### config.mk
export PLATFORM = asap7
export DESIGN_NAME = pipe_memory_responder_flat
export DESIGN_NICKNAME = d
export VERILOG_FILES = /design/src/rtl/pipe_memory_responder_pkg.sv /design/src/rtl/pipe_memory_responder_if.sv /design/src/rtl/pipe_memory_responder_load_data_formatter.sv /design/src/rtl/pipe_memory_responder.sv /design/src/flat_wrapper.sv
export SDC_FILE = /design/constraint.sdc
export NUM_CORES = 1
export LEC_CHECK = 0
export BUFFER_PORTS_ARGS = -buffer_cell BUFx2_ASAP7_75t_R
export CAP_MARGIN = 15
export CORE_MARGIN = 1.5
export CORE_UTILIZATION = 53
export CORNER = TC
export CTS_CLUSTER_DIAMETER = 25
export DETAILED_ROUTE_END_ITERATION = 10
export PLACE_DENSITY = 0.78
export SYNTH_ARGS = -nofsm -noshare
export SYNTH_HDL_FRONTEND = slang
export SYNTH_SLANG_ARGS = --single-unit
### constraint.sdc
# times in ps, capacitances in fF
create_clock -name clk -period 470 [get_ports clk]
set_clock_uncertainty 10 [all_clocks]
set_input_delay 94 -clock clk [delete_from_list [all_inputs] [get_ports clk]]
set_output_delay 94 -clock clk [all_outputs]
set_load 1 [all_outputs]
### src/rtl/pipe_memory_responder_pkg.sv
// Shared definitions for the pipe memory responder.
// - state_t: responder FSM encoding (IDLE/REQUEST/DONE/FAULT)
// - FUNCT3_*: load-type codes taken from the instruction funct3 field
package pipe_memory_responder_pkg;

    typedef enum logic [1:0] {
        IDLE    = 2'd0,
        REQUEST = 2'd1,
        DONE    = 2'd2,
        FAULT   = 2'd3
    } state_t;

    localparam logic [2:0] FUNCT3_LB  = 3'b000;
    localparam logic [2:0] FUNCT3_LH  = 3'b001;
    localparam logic [2:0] FUNCT3_LW  = 3'b010;
    localparam logic [2:0] FUNCT3_LBU = 3'b100;
    localparam logic [2:0] FUNCT3_LHU = 3'b101;

endpackage

### src/rtl/pipe_memory_responder_if.sv
// Wishbone-classic bus between the responder (master) and memory (slave).
// - wb_cyc_o/wb_stb_o/wb_we_o/wb_sel_o/wb_adr_o/wb_data_o: master -> slave
// - wb_data_i/wb_ack_i/wb_err_i: slave -> master
interface pipe_memory_responder_if;

    logic        wb_cyc_o;
    logic        wb_stb_o;
    logic        wb_we_o;
    logic [3:0]  wb_sel_o;
    logic [31:0] wb_adr_o;
    logic [31:0] wb_data_o;
    logic [31:0] wb_data_i;
    logic        wb_ack_i;
    logic        wb_err_i;

    modport master (
        output wb_cyc_o, wb_stb_o, wb_we_o, wb_sel_o, wb_adr_o, wb_data_o,
        input  wb_data_i, wb_ack_i, wb_err_i
    );

    modport slave (
        input  wb_cyc_o, wb_stb_o, wb_we_o, wb_sel_o, wb_adr_o, wb_data_o,
        output wb_data_i, wb_ack_i, wb_err_i
    );

endinterface

### src/rtl/pipe_memory_responder_load_data_formatter.sv
// Combinational load formatter: shifts the bus word down to the addressed
// byte and sign/zero-extends according to the load type.
// - rawData       in  32  word as returned by the bus
// - byteOffset    in  2   byte offset of the load within the word
// - funct3        in  3   load type
// - formattedData out 32  value written back to the register file
module pipe_memory_responder_load_data_formatter
    import pipe_memory_responder_pkg::*;
(
    input  logic [31:0] rawData,
    input  logic [1:0]  byteOffset,
    input  logic [2:0]  funct3,
    output logic [31:0] formattedData
);

    logic [31:0] shifted;

    always_comb begin
        shifted = rawData >> {byteOffset, 3'b000};
        case (funct3)
            FUNCT3_LB:  formattedData = {{24{shifted[7]}}, shifted[7:0]};
            FUNCT3_LH:  formattedData = {{16{shifted[15]}}, shifted[15:0]};
            FUNCT3_LW:  formattedData = shifted;
            FUNCT3_LBU: formattedData = {24'h0, shifted[7:0]};
            FUNCT3_LHU: formattedData = {16'h0, shifted[15:0]};
            default:    formattedData = 32'h0;
        endcase
    end

endmodule

### src/rtl/pipe_memory_responder.sv
// Responder for the pipe's load/store request. Runs one Wishbone-classic
// cycle per request, stalls the pipe until it completes, and holds the
// result until the pipe steps so a held request is never re-issued.
// - clk, rst            clock, asynchronous active-high reset
// - stepPipe            pipe advancing; releases DONE/FAULT
// - memory*             request from the pipe (sampled on IDLE->REQUEST)
// - memoryBusy          stall to the pipe
// - loadData/loadValid  formatted load result, held until released
// - accessFault         bus error or timeout for the current request
// - bus                 Wishbone master port
module pipe_memory_responder
    import pipe_memory_responder_pkg::*;
#(
    parameter int unsigned TIMEOUT_CYCLES = 255
) (
    input  logic        clk,
    input  logic        rst,
    input  logic        stepPipe,
    input  logic        memoryEnable,
    input  logic        memoryWriteEnable,
    input  logic [3:0]  memoryByteSelect,
    input  logic [31:0] memoryAddress,
    input  logic [31:0] memoryWriteData,
    input  logic [2:0]  memoryFunct3,
    input  logic [1:0]  memoryByteOffset,
    output logic        memoryBusy,
    output logic [31:0] loadData,
    output logic        loadValid,
    output logic        accessFault,
    pipe_memory_responder_if.master bus
);

    // Keep at least one bit so a disabled timeout still elaborates.
    localparam int unsigned CntW = (TIMEOUT_CYCLES > 0) ? $clog2(TIMEOUT_CYCLES + 1) : 1;

    state_t          state_q, state_d;
    logic [CntW-1:0] cnt_q, cnt_d;
    logic            cyc_q, we_q;
    logic [3:0]      sel_q;
    logic [31:0]     adr_q, wdata_q;
    logic [2:0]      funct3_q;
    logic [1:0]      offset_q;
    logic            abandoned_q;   // pipe dropped the request while on the bus
    logic [31:0]     load_data_q;
    logic            load_valid_q, fault_q;
    logic [31:0]     formatted;
    logic            keep_result;

    pipe_memory_responder_load_data_formatter u_load_data_formatter (
        .rawData      (bus.wb_data_i),
        .byteOffset   (offset_q),
        .funct3       (funct3_q),
        .formattedData(formatted)
    );

    assign keep_result = memoryEnable && !abandoned_q;

    // State register
    always_ff @(posedge clk or posedge rst) begin
        if (rst) begin
            state_q <= IDLE;
            cnt_q   <= '0;
        end else begin
            state_q <= state_d;
            cnt_q   <= cnt_d;
        end
    end

    // Next-state logic
    always_comb begin
        state_d = state_q;
        cnt_d   = cnt_q;
        case (state_q)
            IDLE: begin
                cnt_d = '0;
                if (memoryEnable) state_d = REQUEST;
            end
            REQUEST: begin
                // Err takes priority over ack; an abandoned request ends in IDLE.
                if (bus.wb_err_i) begin
                    state_d = keep_result ? FAULT : IDLE;
                end else if (bus.wb_ack_i) begin
                    state_d = keep_result ? DONE : IDLE;
                end else begin
                    cnt_d = cnt_q + 1'b1;
                    if (TIMEOUT_CYCLES != 0 && cnt_d == CntW'(TIMEOUT_CYCLES)) begin
                        state_d = keep_result ? FAULT : IDLE;
                    end
                end
            end
            DONE, FAULT: begin
                if (stepPipe || !memoryEnable) state_d = IDLE;
            end
            default: state_d = IDLE;
        endcase
    end

    // Registered bus and result outputs
    always_ff @(posedge clk or posedge rst) begin
        if (rst) begin
            cyc_q        <= 1'b0;
            we_q         <= 1'b0;
            sel_q        <= '0;
            adr_q        <= '0;
            wdata_q      <= '0;
            funct3_q     <= '0;
            offset_q     <= '0;
            abandoned_q  <= 1'b0;
            load_data_q  <= '0;
            load_valid_q <= 1'b0;
            fault_q      <= 1'b0;
        end else begin
            case (state_q)
                IDLE: begin
                    if (memoryEnable) begin
                        cyc_q       <= 1'b1;
                        we_q        <= memoryWriteEnable;
                        sel_q       <= memoryByteSelect;
                        adr_q       <= memoryAddress;
                        wdata_q     <= memoryWriteData;
                        funct3_q    <= memoryFunct3;
                        offset_q    <= memoryByteOffset;
                        abandoned_q <= 1'b0;
                    end
                end
                REQUEST: begin
                    if (!memoryEnable) abandoned_q <= 1'b1;
                    if (state_d != REQUEST) begin
                        cyc_q <= 1'b0;
                        we_q  <= 1'b0;
                        sel_q <= '0;
                    end
                    if (state_d == DONE && !we_q) begin
                        load_data_q  <= formatted;
                        load_valid_q <= 1'b1;
                    end
                    if (state_d == FAULT) fault_q <= 1'b1;
                end
                default: begin
                    if (state_d == IDLE) begin
                        load_valid_q <= 1'b0;
                        fault_q      <= 1'b0;
                    end
                end
            endcase
        end
    end

    // Output logic; busy is forced low while reset is held.
    always_comb begin
        memoryBusy = !rst && ((state_q == IDLE && memoryEnable) || state_q == REQUEST);
    end

    assign bus.wb_cyc_o  = cyc_q;
    assign bus.wb_stb_o  = cyc_q;
    assign bus.wb_we_o   = we_q;
    assign bus.wb_sel_o  = sel_q;
    assign bus.wb_adr_o  = adr_q;
    assign bus.wb_data_o = wdata_q;
    assign loadData      = load_data_q;
    assign loadValid     = load_valid_q;
    assign accessFault   = fault_q;

endmodule

### src/flat_wrapper.sv
// flat-port wrapper written by rule: the top's interface ports become plain ports
module pipe_memory_responder_flat import pipe_memory_responder_pkg::*;
#(
    parameter int unsigned TIMEOUT_CYCLES = 255
)
  (clk, rst, stepPipe, memoryEnable, memoryWriteEnable, memoryByteSelect, memoryAddress, memoryWriteData, memoryFunct3, memoryByteOffset, memoryBusy, loadData, loadValid, accessFault, bus_wb_cyc_o, bus_wb_stb_o, bus_wb_we_o, bus_wb_sel_o, bus_wb_adr_o, bus_wb_data_o, bus_wb_data_i, bus_wb_ack_i, bus_wb_err_i);
  pipe_memory_responder_if bus_i ();
  input  logic clk;
  input  logic rst;
  input  logic stepPipe;
  input  logic memoryEnable;
  input  logic memoryWriteEnable;
  input  logic [3:0] memoryByteSelect;
  input  logic [31:0] memoryAddress;
  input  logic [31:0] memoryWriteData;
  input  logic [2:0] memoryFunct3;
  input  logic [1:0] memoryByteOffset;
  output logic memoryBusy;
  output logic [31:0] loadData;
  output logic loadValid;
  output logic accessFault;
  output wire logic [$bits(bus_i.wb_cyc_o)-1:0] bus_wb_cyc_o;
  output wire logic [$bits(bus_i.wb_stb_o)-1:0] bus_wb_stb_o;
  output wire logic [$bits(bus_i.wb_we_o)-1:0] bus_wb_we_o;
  output wire logic [$bits(bus_i.wb_sel_o)-1:0] bus_wb_sel_o;
  output wire logic [$bits(bus_i.wb_adr_o)-1:0] bus_wb_adr_o;
  output wire logic [$bits(bus_i.wb_data_o)-1:0] bus_wb_data_o;
  input wire logic [$bits(bus_i.wb_data_i)-1:0] bus_wb_data_i;
  input wire logic [$bits(bus_i.wb_ack_i)-1:0] bus_wb_ack_i;
  input wire logic [$bits(bus_i.wb_err_i)-1:0] bus_wb_err_i;
  assign bus_wb_cyc_o = bus_i.wb_cyc_o;
  assign bus_wb_stb_o = bus_i.wb_stb_o;
  assign bus_wb_we_o = bus_i.wb_we_o;
  assign bus_wb_sel_o = bus_i.wb_sel_o;
  assign bus_wb_adr_o = bus_i.wb_adr_o;
  assign bus_wb_data_o = bus_i.wb_data_o;
  assign bus_i.wb_data_i = bus_wb_data_i;
  assign bus_i.wb_ack_i = bus_wb_ack_i;
  assign bus_i.wb_err_i = bus_wb_err_i;
  pipe_memory_responder #(.TIMEOUT_CYCLES(TIMEOUT_CYCLES)) u_core (.clk(clk), .rst(rst), .stepPipe(stepPipe), .memoryEnable(memoryEnable), .memoryWriteEnable(memoryWriteEnable), .memoryByteSelect(memoryByteSelect), .memoryAddress(memoryAddress), .memoryWriteData(memoryWriteData), .memoryFunct3(memoryFunct3), .memoryByteOffset(memoryByteOffset), .memoryBusy(memoryBusy), .loadData(loadData), .loadValid(loadValid), .accessFault(accessFault), .bus(bus_i));
endmodule
==> results of run 1 <==
[how the worst min path moves through the flow]
stage	endpoint	from	slack [ps]
floorplan	u_core.loadValid$_DFFE_PP0P_	u_core.loadValid$_DFFE_PP0P_	45
global placement	u_core.loadValid$_DFFE_PP0P_	u_core.loadValid$_DFFE_PP0P_	47
detailed placement	u_core.bus.wb_sel_o[1]$_DFFE_PP0P_	u_core.bus.wb_sel_o[1]$_DFFE_PP0P_	47
CTS	u_core.bus.wb_sel_o[3]$_DFFE_PP0P_	memoryByteSelect[3]	16
global route	u_core.bus.wb_sel_o[2]$_DFFE_PP0P_	memoryByteSelect[2]	13
finish	u_core.bus.wb_sel_o[0]$_DFFE_PP0P_	memoryByteSelect[0]	19
[metal layers]
layer	part of all wire (%)	GRT usage (%)
M2	34	21.1
M3	46	17.8
M4	12	4.59
M5	8.3	5.11
M6	0	0
M7	0	0
[area by class of cell]
type / instances / area (um^2)
inverter: 132 / 5.80
tap: 96 / 2.80
clock inverter: 11 / 1.46
timing repair buffer: 227 / 16.9
sequential: 120 / 45.5
tie: 120 / 5.25
fill: 915 / 51.2
clock buffer: 21 / 4.02
multi-input combinational: 373 / 38.6
[kinds of logic (layout without fill, tap and decap cells)]
logic type	Yosys count	count (layout)
AOI/OAI and AO/OA	214	214
buffers and inverters	175	391
and+or+nand+nor	159	159
DFF	120	120
other	1	120
[critical path, stage by stage, from the launching register on]
cell and delay, ps:
DFFASRHQNx1 94, INVx1 50, AND3x1 52, AOI22x1 24
NAND2x2 76, OA31x2 62
[cell usage after synthesis]
cell / instances / area share [%]
BUFx3: 6 / 0.56
NAND2x1: 78 / 7.3
AND2x2: 21 / 2.0
AO211x2: 1 / 0.25
AND4x1: 2 / 0.22
AO22x1: 8 / 1.1
OR5x1: 2 / 0.25
DFFASRHQNx1: 120 / 49
OA31x2: 16 / 3.8
AND3x1: 30 / 2.8
OR2x2: 7 / 0.66
OAI22x1: 6 / 0.94
AOI211x1: 9 / 1.7
NAND2x2: 1 / 0.16
OAI21x1: 8 / 1.0
OR3x1: 14 / 1.3
BUFx2: 34 / 2.7
OA211x2: 8 / 1.0
BUFx4f: 3 / 0.38
AO21x1: 64 / 6.0
AOI21x1: 11 / 1.4
AOI22x1: 1 / 0.16
INVx1: 132 / 6.2
OA21x2: 82 / 9.0
TIEHIx1: 1 / 0.047
NOR2x1: 3 / 0.28
OR4x1: 1 / 0.11
[registers in the layout (all words and copies together) (netlist names), 2 cells and up]
| signal | flops |
|---|---|
| u_core.cnt_q | 8 |
| u_core.loadData | 32 |
| u_core.bus.wb_data_o | 32 |
| u_core.state_q | 2 |
| u_core.bus.wb_sel_o | 4 |
| u_core.bus.wb_adr_o | 32 |
| u_core.funct3_q | 3 |
| u_core.offset_q | 2 |
[metrics by stage]
stage / hold slack (ps) / cell area, um^2 / util (%)
after floorplan: 45.1 / 98.4 / -
after global placement: 46.9 / 115 / 66.9
after detailed placement: 46.8 / 115 / 66.9
after CTS: 15.9 / 120 / 70.1
after global routing: 12.8 / 120 / 70.1
final: 19.0 / 120 / 70.1
[report_power, final]
part | switching (W) | leakage, nW | total, W | internal (W)
combinational | 0.000330 | 51.7 | 0.000701 | 0.000371
sequential | 0.0000920 | 21.7 | 0.000577 | 0.000485
clock | 0.000137 | 7.21 | 0.000325 | 0.000188
total | 0.000559 | 80.7 | 0.00160 | 0.00104
==> qor.yml, run 1 <==
status:
  status: "finished, final reports clean"
setup_path:
  reg2reg_slack_ps: 69
  end_kind: "register"
  reg2reg_to: "u_core.loadData[25]$_DFFE_PP0P_"
  critPathMaxFanout: 33
  crit_type: "register to register"
  endpoint: "u_core.loadData[25]$_DFFE_PP0P_"
  critPathRequiredTime_ps: 522
  r2r-start: "u_core.state_q[0]$_DFF_PP0_"
  crit_arrival_ps: 453
  critPathLaunch: "u_core.state_q[0]$_DFF_PP0_"
  reg2reg_depth: 5
  start_kind: "register"
logic_synthesis:
  synth_warnings: 1
  syn_area_per_cell_um2: 0.139
  synth-xor-area-share_pct: 0
  synth-seq-cells: 120
  synth_compound_area_share_pct: 26.3
  ys_seq_area_share_pct: 48.8
  syn_inst: 669
  yosys.area_share.adder_pct: 0
  synth_area_um2: 93.2
  synth_comb_area_leader: "compound AO/OA/AOI/OAI gates"
  netlist-cell-type-count: 27
  yosys.area_share.simple_pct: 15.1
finish:
  layout_commonest_cell: "BUFx2"
  diodes: 0
  layout.nets: 1103
  area_delta_synth_final_pct: 29.0
  layout_common_cells: "218 x BUFx2, 131 x INVx1, 120 x DFFASRHQNx1, 120 x TIEHIx1, 82 x OA21x2"
  layout-drive-gt1-share_pct: 39.4
  fin_cells: 1100
floorplan:
  initial_utilization_pct: 54.4
  die_h_um: 16.3
  fp.coreArea_um2: 171
  ios: 218
  fp.dieW_um: 16.3
  row_count: 48
  dieArea_um2: 264
sta:
  rsz0062_at_grt: "false"
  relSlewSlack_pct: 43.1
  finalSetupViolCount: 0
  fin_setup_tns_ps: 0
  tightest_slew_ps: 182
  timing.final.ws_setup_ps: 69.5
  timing.fmax_mhz: 2500
  hold_viol: 0
  fin_crit_sh_pct: 85.2
  slew_violations: 0
  finalCriticalPeriod_ps: 401
grt:
  overflow: 0
  grt_pass1_wl_um: 3290
  grt.total_usage_pct: 9.79
  grt_max_degree: 59
  grt_pass1_vias: 6340
hold_path:
  hold_path.class: "input port to register"
  hold_path_depth: 3
routing:
  viasPerCell: 6.41
  wirelength_um: 2140
  m4WireLength_um: 262
  wl_m2_um: 722
  drc: 0
  route.m3.wl_um: 979
  ant_nets: 0
  drt-initial-drc-count: 232
  wl_per_cell_um: 1.95
  firstDrtPassIters: 4
  vias: 7049
clock_tree:
  cts_root_buf: "BUFx4"
  ctsResizeCount: 0
  htree_num_levels: 4
  cts_tree: "built"
  cts.sinks: 120
  clock_latency_ps: 83
  clkTransAtPathRegs_ps: 15
  cts.path.max_buffers: 2
  cts_buffers: 17
  ctsHoldBuffers: 0
  cts_setup_buffers: 0
flow_run:
  maxCapViolCount: 0
place:
  io_buffers: 217
  hpwl_um: 1660
  dp_cells: 1068
  place.gp.congestion: 0.556
  pre_cts_ws_ps: 76.3
power:
  ir_drop_v: 0.00384
  leakage_nw: 80.7
  power_w: 0.00160
  powerDensity_mw_per_mm2: 13300
Note: power is estimated with default switching activity, not from simulation.
==> run 2, diff against run 1 <==
--- a/config.mk
+++ b/config.mk
@@ -5,14 +5,15 @@
 export SDC_FILE = /design/constraint.sdc
 export NUM_CORES = 1
 export LEC_CHECK = 0
-export BUFFER_PORTS_ARGS = -buffer_cell BUFx2_ASAP7_75t_R
+export ABC_CLOCK_PERIOD_IN_PS = 470
 export CAP_MARGIN = 15
 export CORE_MARGIN = 1.5
-export CORE_UTILIZATION = 53
+export CORE_UTILIZATION = 60
 export CORNER = TC
 export CTS_CLUSTER_DIAMETER = 25
 export DETAILED_ROUTE_END_ITERATION = 10
-export PLACE_DENSITY = 0.78
+export DONT_BUFFER_PORTS = 1
+export PLACE_DENSITY = 0.74
 export SYNTH_ARGS = -nofsm -noshare
 export SYNTH_HDL_FRONTEND = slang
 export SYNTH_SLANG_ARGS = --single-unit
==> qor.yml, run 2 (same netlist as run 1, synthesis figures left out) <==
floorplan:
  die_h_um: 15.5  # -4.9%
  initial_utilization_pct: 61.8  # +7.4 points
  ios: 218  # unchanged
  fp.coreArea_um2: 151  # -12%
  row_count: 45  # -6.3%
  fp.dieW_um: 15.5  # -4.9%
  dieArea_um2: 239  # -9.6%
finish:
  post-route-util_pct: 69.1  # -1.0 points
  layout.nets: 890  # -19%
  nFillCells: 751  # -18%
  multi_input_area_um2: 38.6  # unchanged
  layout_commonest_cell: "INVx1"
  regArea_um2: 45.5  # unchanged
  diodes: 0  # unchanged
  area_delta_synth_final_pct: 11.8
  layout-drive-gt1-share_pct: 23.1  # -16 points
  layout_common_cells: "131 x INVx1, 120 x DFFASRHQNx1, 120 x TIEHIx1"
routing:
  drt-initial-drc-count: 234  # +0.86%
  wirelength_um: 2010  # -6.2%
  m4WireLength_um: 272  # +3.8%
  vias: 6300  # -11%
  highest_layer: "M5"
  route.m3.wl_um: 898  # -8.3%
  viasPerCell: 7.15  # +12%
  ant_nets: 0  # unchanged
  firstDrtPassIters: 4  # unchanged
  drc: 0  # unchanged
  wl_m2_um: 648  # -10%
  wl_per_cell_um: 2.28  # +17%
setup_path:
  start_kind: "register"
  critical_path.top_delay_family: "simple AND/OR/NAND/NOR gates"
  crit_arrival_ps: 448  # -5 ps
  cp_slowest_stage_delay_ps: 92  # -2 ps
  critPathMaxFanout: 33  # unchanged
  critPathRequiredTime_ps: 521  # about the same
  crit_type: "register to register"
  reg2reg_slack_ps: 74  # +4 ps
  crit_chain: "INVx1 > AND3x1 > AOI22x1 > NAND2x2 > OA31x2"
  end_kind: "register"
  crit_buf_inv: 1  # unchanged
  slowest_stage: "DFFASRHQNx1"
grt:
  grt_pass1_vias: 5709  # -10%
  overflow: 0  # unchanged
  grt_max_degree: 66  # +12%
  grt.total_usage_pct: 10.1  # +0.29 points
  grt_pass1_wl_um: 3110  # -5.6%
clock_tree:
  ctsHoldBuffers: 0  # unchanged
  cts.path.max_buffers: 2  # unchanged
  cts_tree: "built"
  cts_setup_buffers: 0  # unchanged
  cts.sinks: 120  # unchanged
  htree_num_levels: 4  # unchanged
  cts_root_buf: "BUFx4"
  cts_buffers: 17  # unchanged
  clkTransAtPathRegs_ps: 15  # about the same
  ctsResizeCount: 0  # unchanged
  clock_latency_ps: 82  # about the same
sta:
  timing.fmax_mhz: 2520  # +1.0%
  fin_crit_sh_pct: 84.4  # -0.87 points
  hold_viol: 0  # unchanged
  rsz0062_at_grt: "false"
  slew_violations: 0  # unchanged
  relSlewSlack_pct: 26.8  # -16 points
  finalCriticalPeriod_ps: 396  # -4.09 ps
  fin_setup_tns_ps: 0  # unchanged
  finalSetupViolCount: 0  # unchanged
  tightest_slew_ps: 234  # +52.2 ps
place:
  place.gp.congestion: 0.598  # +7.5%
  hpwl_um: 1550  # -6.5%
  io_buffers: 0  # -100%
status:
  status: "finished, final reports clean"
power:
  ir_drop_v: 0.00414  # +7.7%
  leakage_nw: 65.8  # -18%
  powerDensity_mw_per_mm2: 14000  # +5.4%
hold_path:
  hold_path.class: "input port to register"
flow_run:
  maxCapViolCount: 0  # unchanged
==> run 2: changes by cell type in the layout (fill, tap and decap cells not counted), sizes merged <==
cell,change
INV,+3
BUF,-214
CKINVDC,-2
==> run 2: metal layers <==
metal	vias to the layer above	global-route usage, %
M7	-	0
M2	3371	20.7
M3	509	17.9
M1	2259	-
M6	0	0
M4	161	5.54
M5	0	6.17
==> run 2: worst paths after layout <==
path                                                      start                                    to  depth (start not counted)
worst max-delay path                u_core.state_q[0]$_DFF_PP0_       u_core.loadData[28]$_DFFE_PP0P_                          5
worst min-delay path                        memoryByteSelect[0]    u_core.bus.wb_sel_o[0]$_DFFE_PP0P_                          2
worst max register to register      u_core.state_q[0]$_DFF_PP0_       u_core.loadData[28]$_DFFE_PP0P_                          5
worst min register to register  u_core.bus.wb_cyc_o$_DFFE_PP0P_       u_core.bus.wb_cyc_o$_DFFE_PP0P_                          1
max in group asynchronous                                   rst       u_core.bus.wb_cyc_o$_DFFE_PP0P_                          2
min in group asynchronous                                   rst  u_core.bus.wb_data_o[18]$_DFFE_PP0P_                          1
==> run 2: area by class of cell <==
cell class	count	area share [%]
Timing Repair Buffer	14	1.40
Tie cell	120	5.03
Tap cell	90	2.52
Inverter	132	5.57
Multi-Input combinational cell	373	37.0
Sequential cell	120	43.6
Clock buffer	20	3.82
Clock inverter	12	1.05
==> run 2: worst register-to-register path: stages, from the launching register on <==
cell and delay, ps:
DFFASRHQNx1 92, INVx1 51, AND3x1 52, AOI22x1 25, NAND2x2 77, OA31x2 70
==> run 2: per-stage QoR <==
step,std cells,hold WS (ps),total power (W),cell area (um^2),setup WS (ps)
4_1_cts,877,0.637,0.00147,104,78.5
3_5_place_dp,845,48.0,0.00115,98.9,81.5
2_1_floorplan,788,45.1,0.00109,98.4,44.1
5_1_grt,881,0.0476,0.00152,104,58.0
3_3_place_gp,845,47.3,0.00114,98.9,89.2
6_report,881,2.55,0.00146,104,73.5
==> run 2: power breakdown <==
part           switching [W]  total, W  internal (W)
sequential         0.0000946  0.000579      0.000485
clock               0.000136  0.000325      0.000188
combinational       0.000292  0.000560      0.000267
total               0.000523   0.00146      0.000940
==> run 3, diff against run 2 <==
--- a/config.mk
+++ b/config.mk
@@ -5,10 +5,11 @@
 export SDC_FILE = /design/constraint.sdc
 export NUM_CORES = 1
 export LEC_CHECK = 0
-export ABC_CLOCK_PERIOD_IN_PS = 470
+export ABC_AREA = 1
+export ABC_CLOCK_PERIOD_IN_PS = 330
 export CAP_MARGIN = 15
 export CORE_MARGIN = 1.5
-export CORE_UTILIZATION = 60
+export CORE_UTILIZATION = 57
 export CORNER = TC
 export CTS_CLUSTER_DIAMETER = 25
 export DETAILED_ROUTE_END_ITERATION = 10
==> constraint.sdc (replaced) <==
# times in ps, capacitances in fF
create_clock -name clk -period 330 [get_ports clk]
set_clock_uncertainty 10 [all_clocks]
set_input_delay 66 -clock clk [delete_from_list [all_inputs] [get_ports clk]]
set_output_delay 66 -clock clk [all_outputs]
set_load 1 [all_outputs]
==> qor.yml, run 3 <==
status:
  status: "finished, final reports clean"
routing:
  viasPerCell: 6.72  # -6.1%
  wirelength_um: 2310  # +15%
  drc: 0  # unchanged
  firstDrtPassIters: 4  # unchanged
  wl_per_cell_um: 2.12  # -7.2%
  vias: 7334  # +16%
  ant_nets: 0  # unchanged
  drt-initial-drc-count: 235  # +0.43%
logic_synthesis:
  synth_area_um2: 93.6  # +0.39%
  syn_area_per_cell_um2: 0.137  # -2.0%
  synth-seq-cells: 120  # unchanged
  synth_comb_area_leader: "compound AO/OA/AOI/OAI gates"
  yosys.area_share.adder_pct: 0  # unchanged
  synth-xor-area-share_pct: 0  # unchanged
  yosys.area_share.simple_pct: 15.8  # +0.74 points
  ys.flop_type: "DFFASRHQNx1"
  synth_commonest_cells: "133 x INVx1, 120 x DFFASRHQNx1, 102 x AO21x1"
  async_flop_share_pct: 100  # unchanged
  synth_most_common_cell: "INVx1"
  ys_seq_area_share_pct: 48.6  # -0.19 points
  netlist-cell-type-count: 28  # +3.7%
  syn_inst: 685  # +2.4%
  yosysTopAreaCell: "DFFASRHQNx1"
  yosys-top-cells-area: "DFFASRHQNx1 49%, OAI21x1 10%, AO21x1 9.5%"
  synth_compound_area_share_pct: 25.7  # -0.60 points
  netlist.area_leader.share_pct: 48.6  # -0.19 points
  synth_warnings: 1  # unchanged
finish:
  nFillCells: 752  # +0.13%
  layout_commonest_cell: "BUFx2"
  area_delta_synth_final_pct: 27.5
  layout.nets: 1097  # +23%
  layout-drive-gt1-share_pct: 29.5  # +6.3 points
  diodes: 0  # unchanged
  stdcell_area_um2: 119  # +14%
  layout_common_cells: "169 x BUFx2, 131 x INVx1, 120 x DFFASRHQNx1, 120 x TIEHIx1, 102 x AO21x1"
sta:
  tightest_slew_ps: 149  # -85.5 ps
  fin_crit_sh_pct: 98.0  # +14 points
  timing.fmax_mhz: 3090  # +23%
  hold_viol: 0  # unchanged
  finalSetupViolCount: 0  # unchanged
  hold_ws_ps: 4.01  # +1.46 ps
  rsz0062_at_grt: "true"
  slew_violations: 0  # unchanged
  relSlewSlack_pct: 53.5  # +27 points
  finalCriticalPeriod_ps: 323  # -73.2 ps
  fin_setup_tns_ps: 0  # unchanged
place:
  io_buffers: 0  # unchanged
  placed_cell_area_um2: 101  # +2.4%
  hpwl_um: 1640  # +5.6%
  place.gp.congestion: 0.599  # +0.20%
power:
  leakage_nw: 80.3  # +22%
  powerDensity_mw_per_mm2: 20700  # +47%
  ir_drop_v: 0.00611  # +48%
setup_path:
  crit_arrival_ps: 375  # -73 ps
  r2r-start: "u_core.cnt_q[1]$_DFFE_PP0P_"
  critPathMaxFanout: 32  # -3.0%
  critPathRequiredTime_ps: 382  # -139 ps
  end_kind: "register"
  critPathLaunch: "u_core.cnt_q[1]$_DFFE_PP0P_"
  start_kind: "register"
  crit_type: "register to register"
grt:
  grt_pass1_vias: 6955  # +22%
  overflow: 0  # unchanged
  grt.total_usage_pct: 11.1  # +1.0 points
  grt_max_degree: 79  # +20%
  grt_pass1_wl_um: 3530  # +14%
clock_tree:
  cts.sinks: 120  # unchanged
  cts_tree: "built"
  clkTransAtPathRegs_ps: 15  # about the same
  cts_root_buf: "BUFx4"
  htree_num_levels: 4  # unchanged
  cts.path.max_buffers: 2  # unchanged
  clock_latency_ps: 83  # about the same
  cts_buffers: 17  # unchanged
floorplan:
  row_count: 47  # +4.4%
  dieArea_um2: 250  # +4.6%
  die_h_um: 15.8  # +2.3%
  fp.dieW_um: 15.8  # +2.3%
  ios: 218  # unchanged
  initial_utilization_pct: 57.6  # -4.2 points
  fp.coreArea_um2: 162  # +7.6%
hold_path:
  hold_path.class: "input port to register"
  min_from: "stepPipe"
flow_run:
  maxCapViolCount: 0  # unchanged
[run 3: cell types whose count changed in the layout (fill, tap and decap cells not counted), sizes merged, moves of 36 or more]
cell and delta:
AO21 +38, NOR2 +76, OA21 -57, BUF +182, NAND2 -36, OAI21 +74
[run 3: area by class of cell]
| type | instances | area (um^2) | area share (%) |
|---|---|---|---|
| well taps | 94 | 2.74 | 2.30 |
| clock inverters | 14 | 1.68 | 1.41 |
| repair buffers | 198 | 15.5 | 13.0 |
| flip-flops and latches | 120 | 45.5 | 38.1 |
| tie cells | 120 | 5.25 | 4.40 |
| inverters | 135 | 5.98 | 5.01 |
| multi-input cells | 393 | 39.2 | 32.8 |
| clock buffers | 18 | 3.44 | 2.88 |
[run 3: per-layer routing]
layer	up-vias	routed length [um]	global-route usage, %	share of wire, %
M6	0	0	0	0
M1	2633	-	-	-
M5	0	132	3.81	5.7
M3	654	1140	22.6	49
M4	148	333	5.97	14
M7	-	0	0	0
M2	3899	704	22.2	30
[run 3: worst paths after layout]
path	end	slack, ps	cells after the start
max in group asynchronous	u_core.loadData[22]$_DFFE_PP0P_	195	4
worst min register to register	u_core.accessFault$_DFFE_PP0P_	46	1
worst max-delay path	u_core.loadData[28]$_DFFE_PP0P_	7	10
min in group asynchronous	u_core.cnt_q[1]$_DFFE_PP0P_	14	3
worst max register to register	u_core.loadData[28]$_DFFE_PP0P_	7	10
worst min-delay path	u_core.state_q[1]$_DFF_PP0_	4	4
[run 3: kinds of logic after synthesis]
logic type             after synthesis
DFF                                120
AOI/OAI and AO/OA                  233
other                                1
buffers and inverters              171
and+or+nand+nor                    160
[run 3: what timing repair did]
action / in CTS / in global routing
setup endpoints to repair: 0 / 39
resized for setup: 0 / 7
endpoints found under the hold margin: 130 / 5
hold buffers: 166 / 2
setup buffers: 0 / 3
[run 3: worst max-delay path: stages (launching register included)]
cell,delay (ps)
DFFASRHQNx1,77
NOR2x2,27
NAND3x2,19
INVx2,12
AOI21x1,13
OAI21x1,25
NAND2x2,17
NAND3x2,17
BUFx10,36
OAI21x1,20
OAI21x1,10
[run 3: stage by stage]
step	instances	total power, W	setup slack, ps	util (%)
after floorplan	804	0.00172	-13.3	-
after global placement	889	0.00182	10.4	62.3
after detailed placement	889	0.00184	3.99	62.3
after CTS	1087	0.00245	3.18	72.9
after global routing	1092	0.00255	-2.37	73.5
final	1092	0.00246	6.70	73.5
[run 3: power breakdown]
group,internal [W],total (W),switching [W]
clock network,0.000241,0.000453,0.000212
logic,0.000538,0.00120,0.000666
registers,0.000670,0.000806,0.000136
total,0.00145,0.00246,0.00101
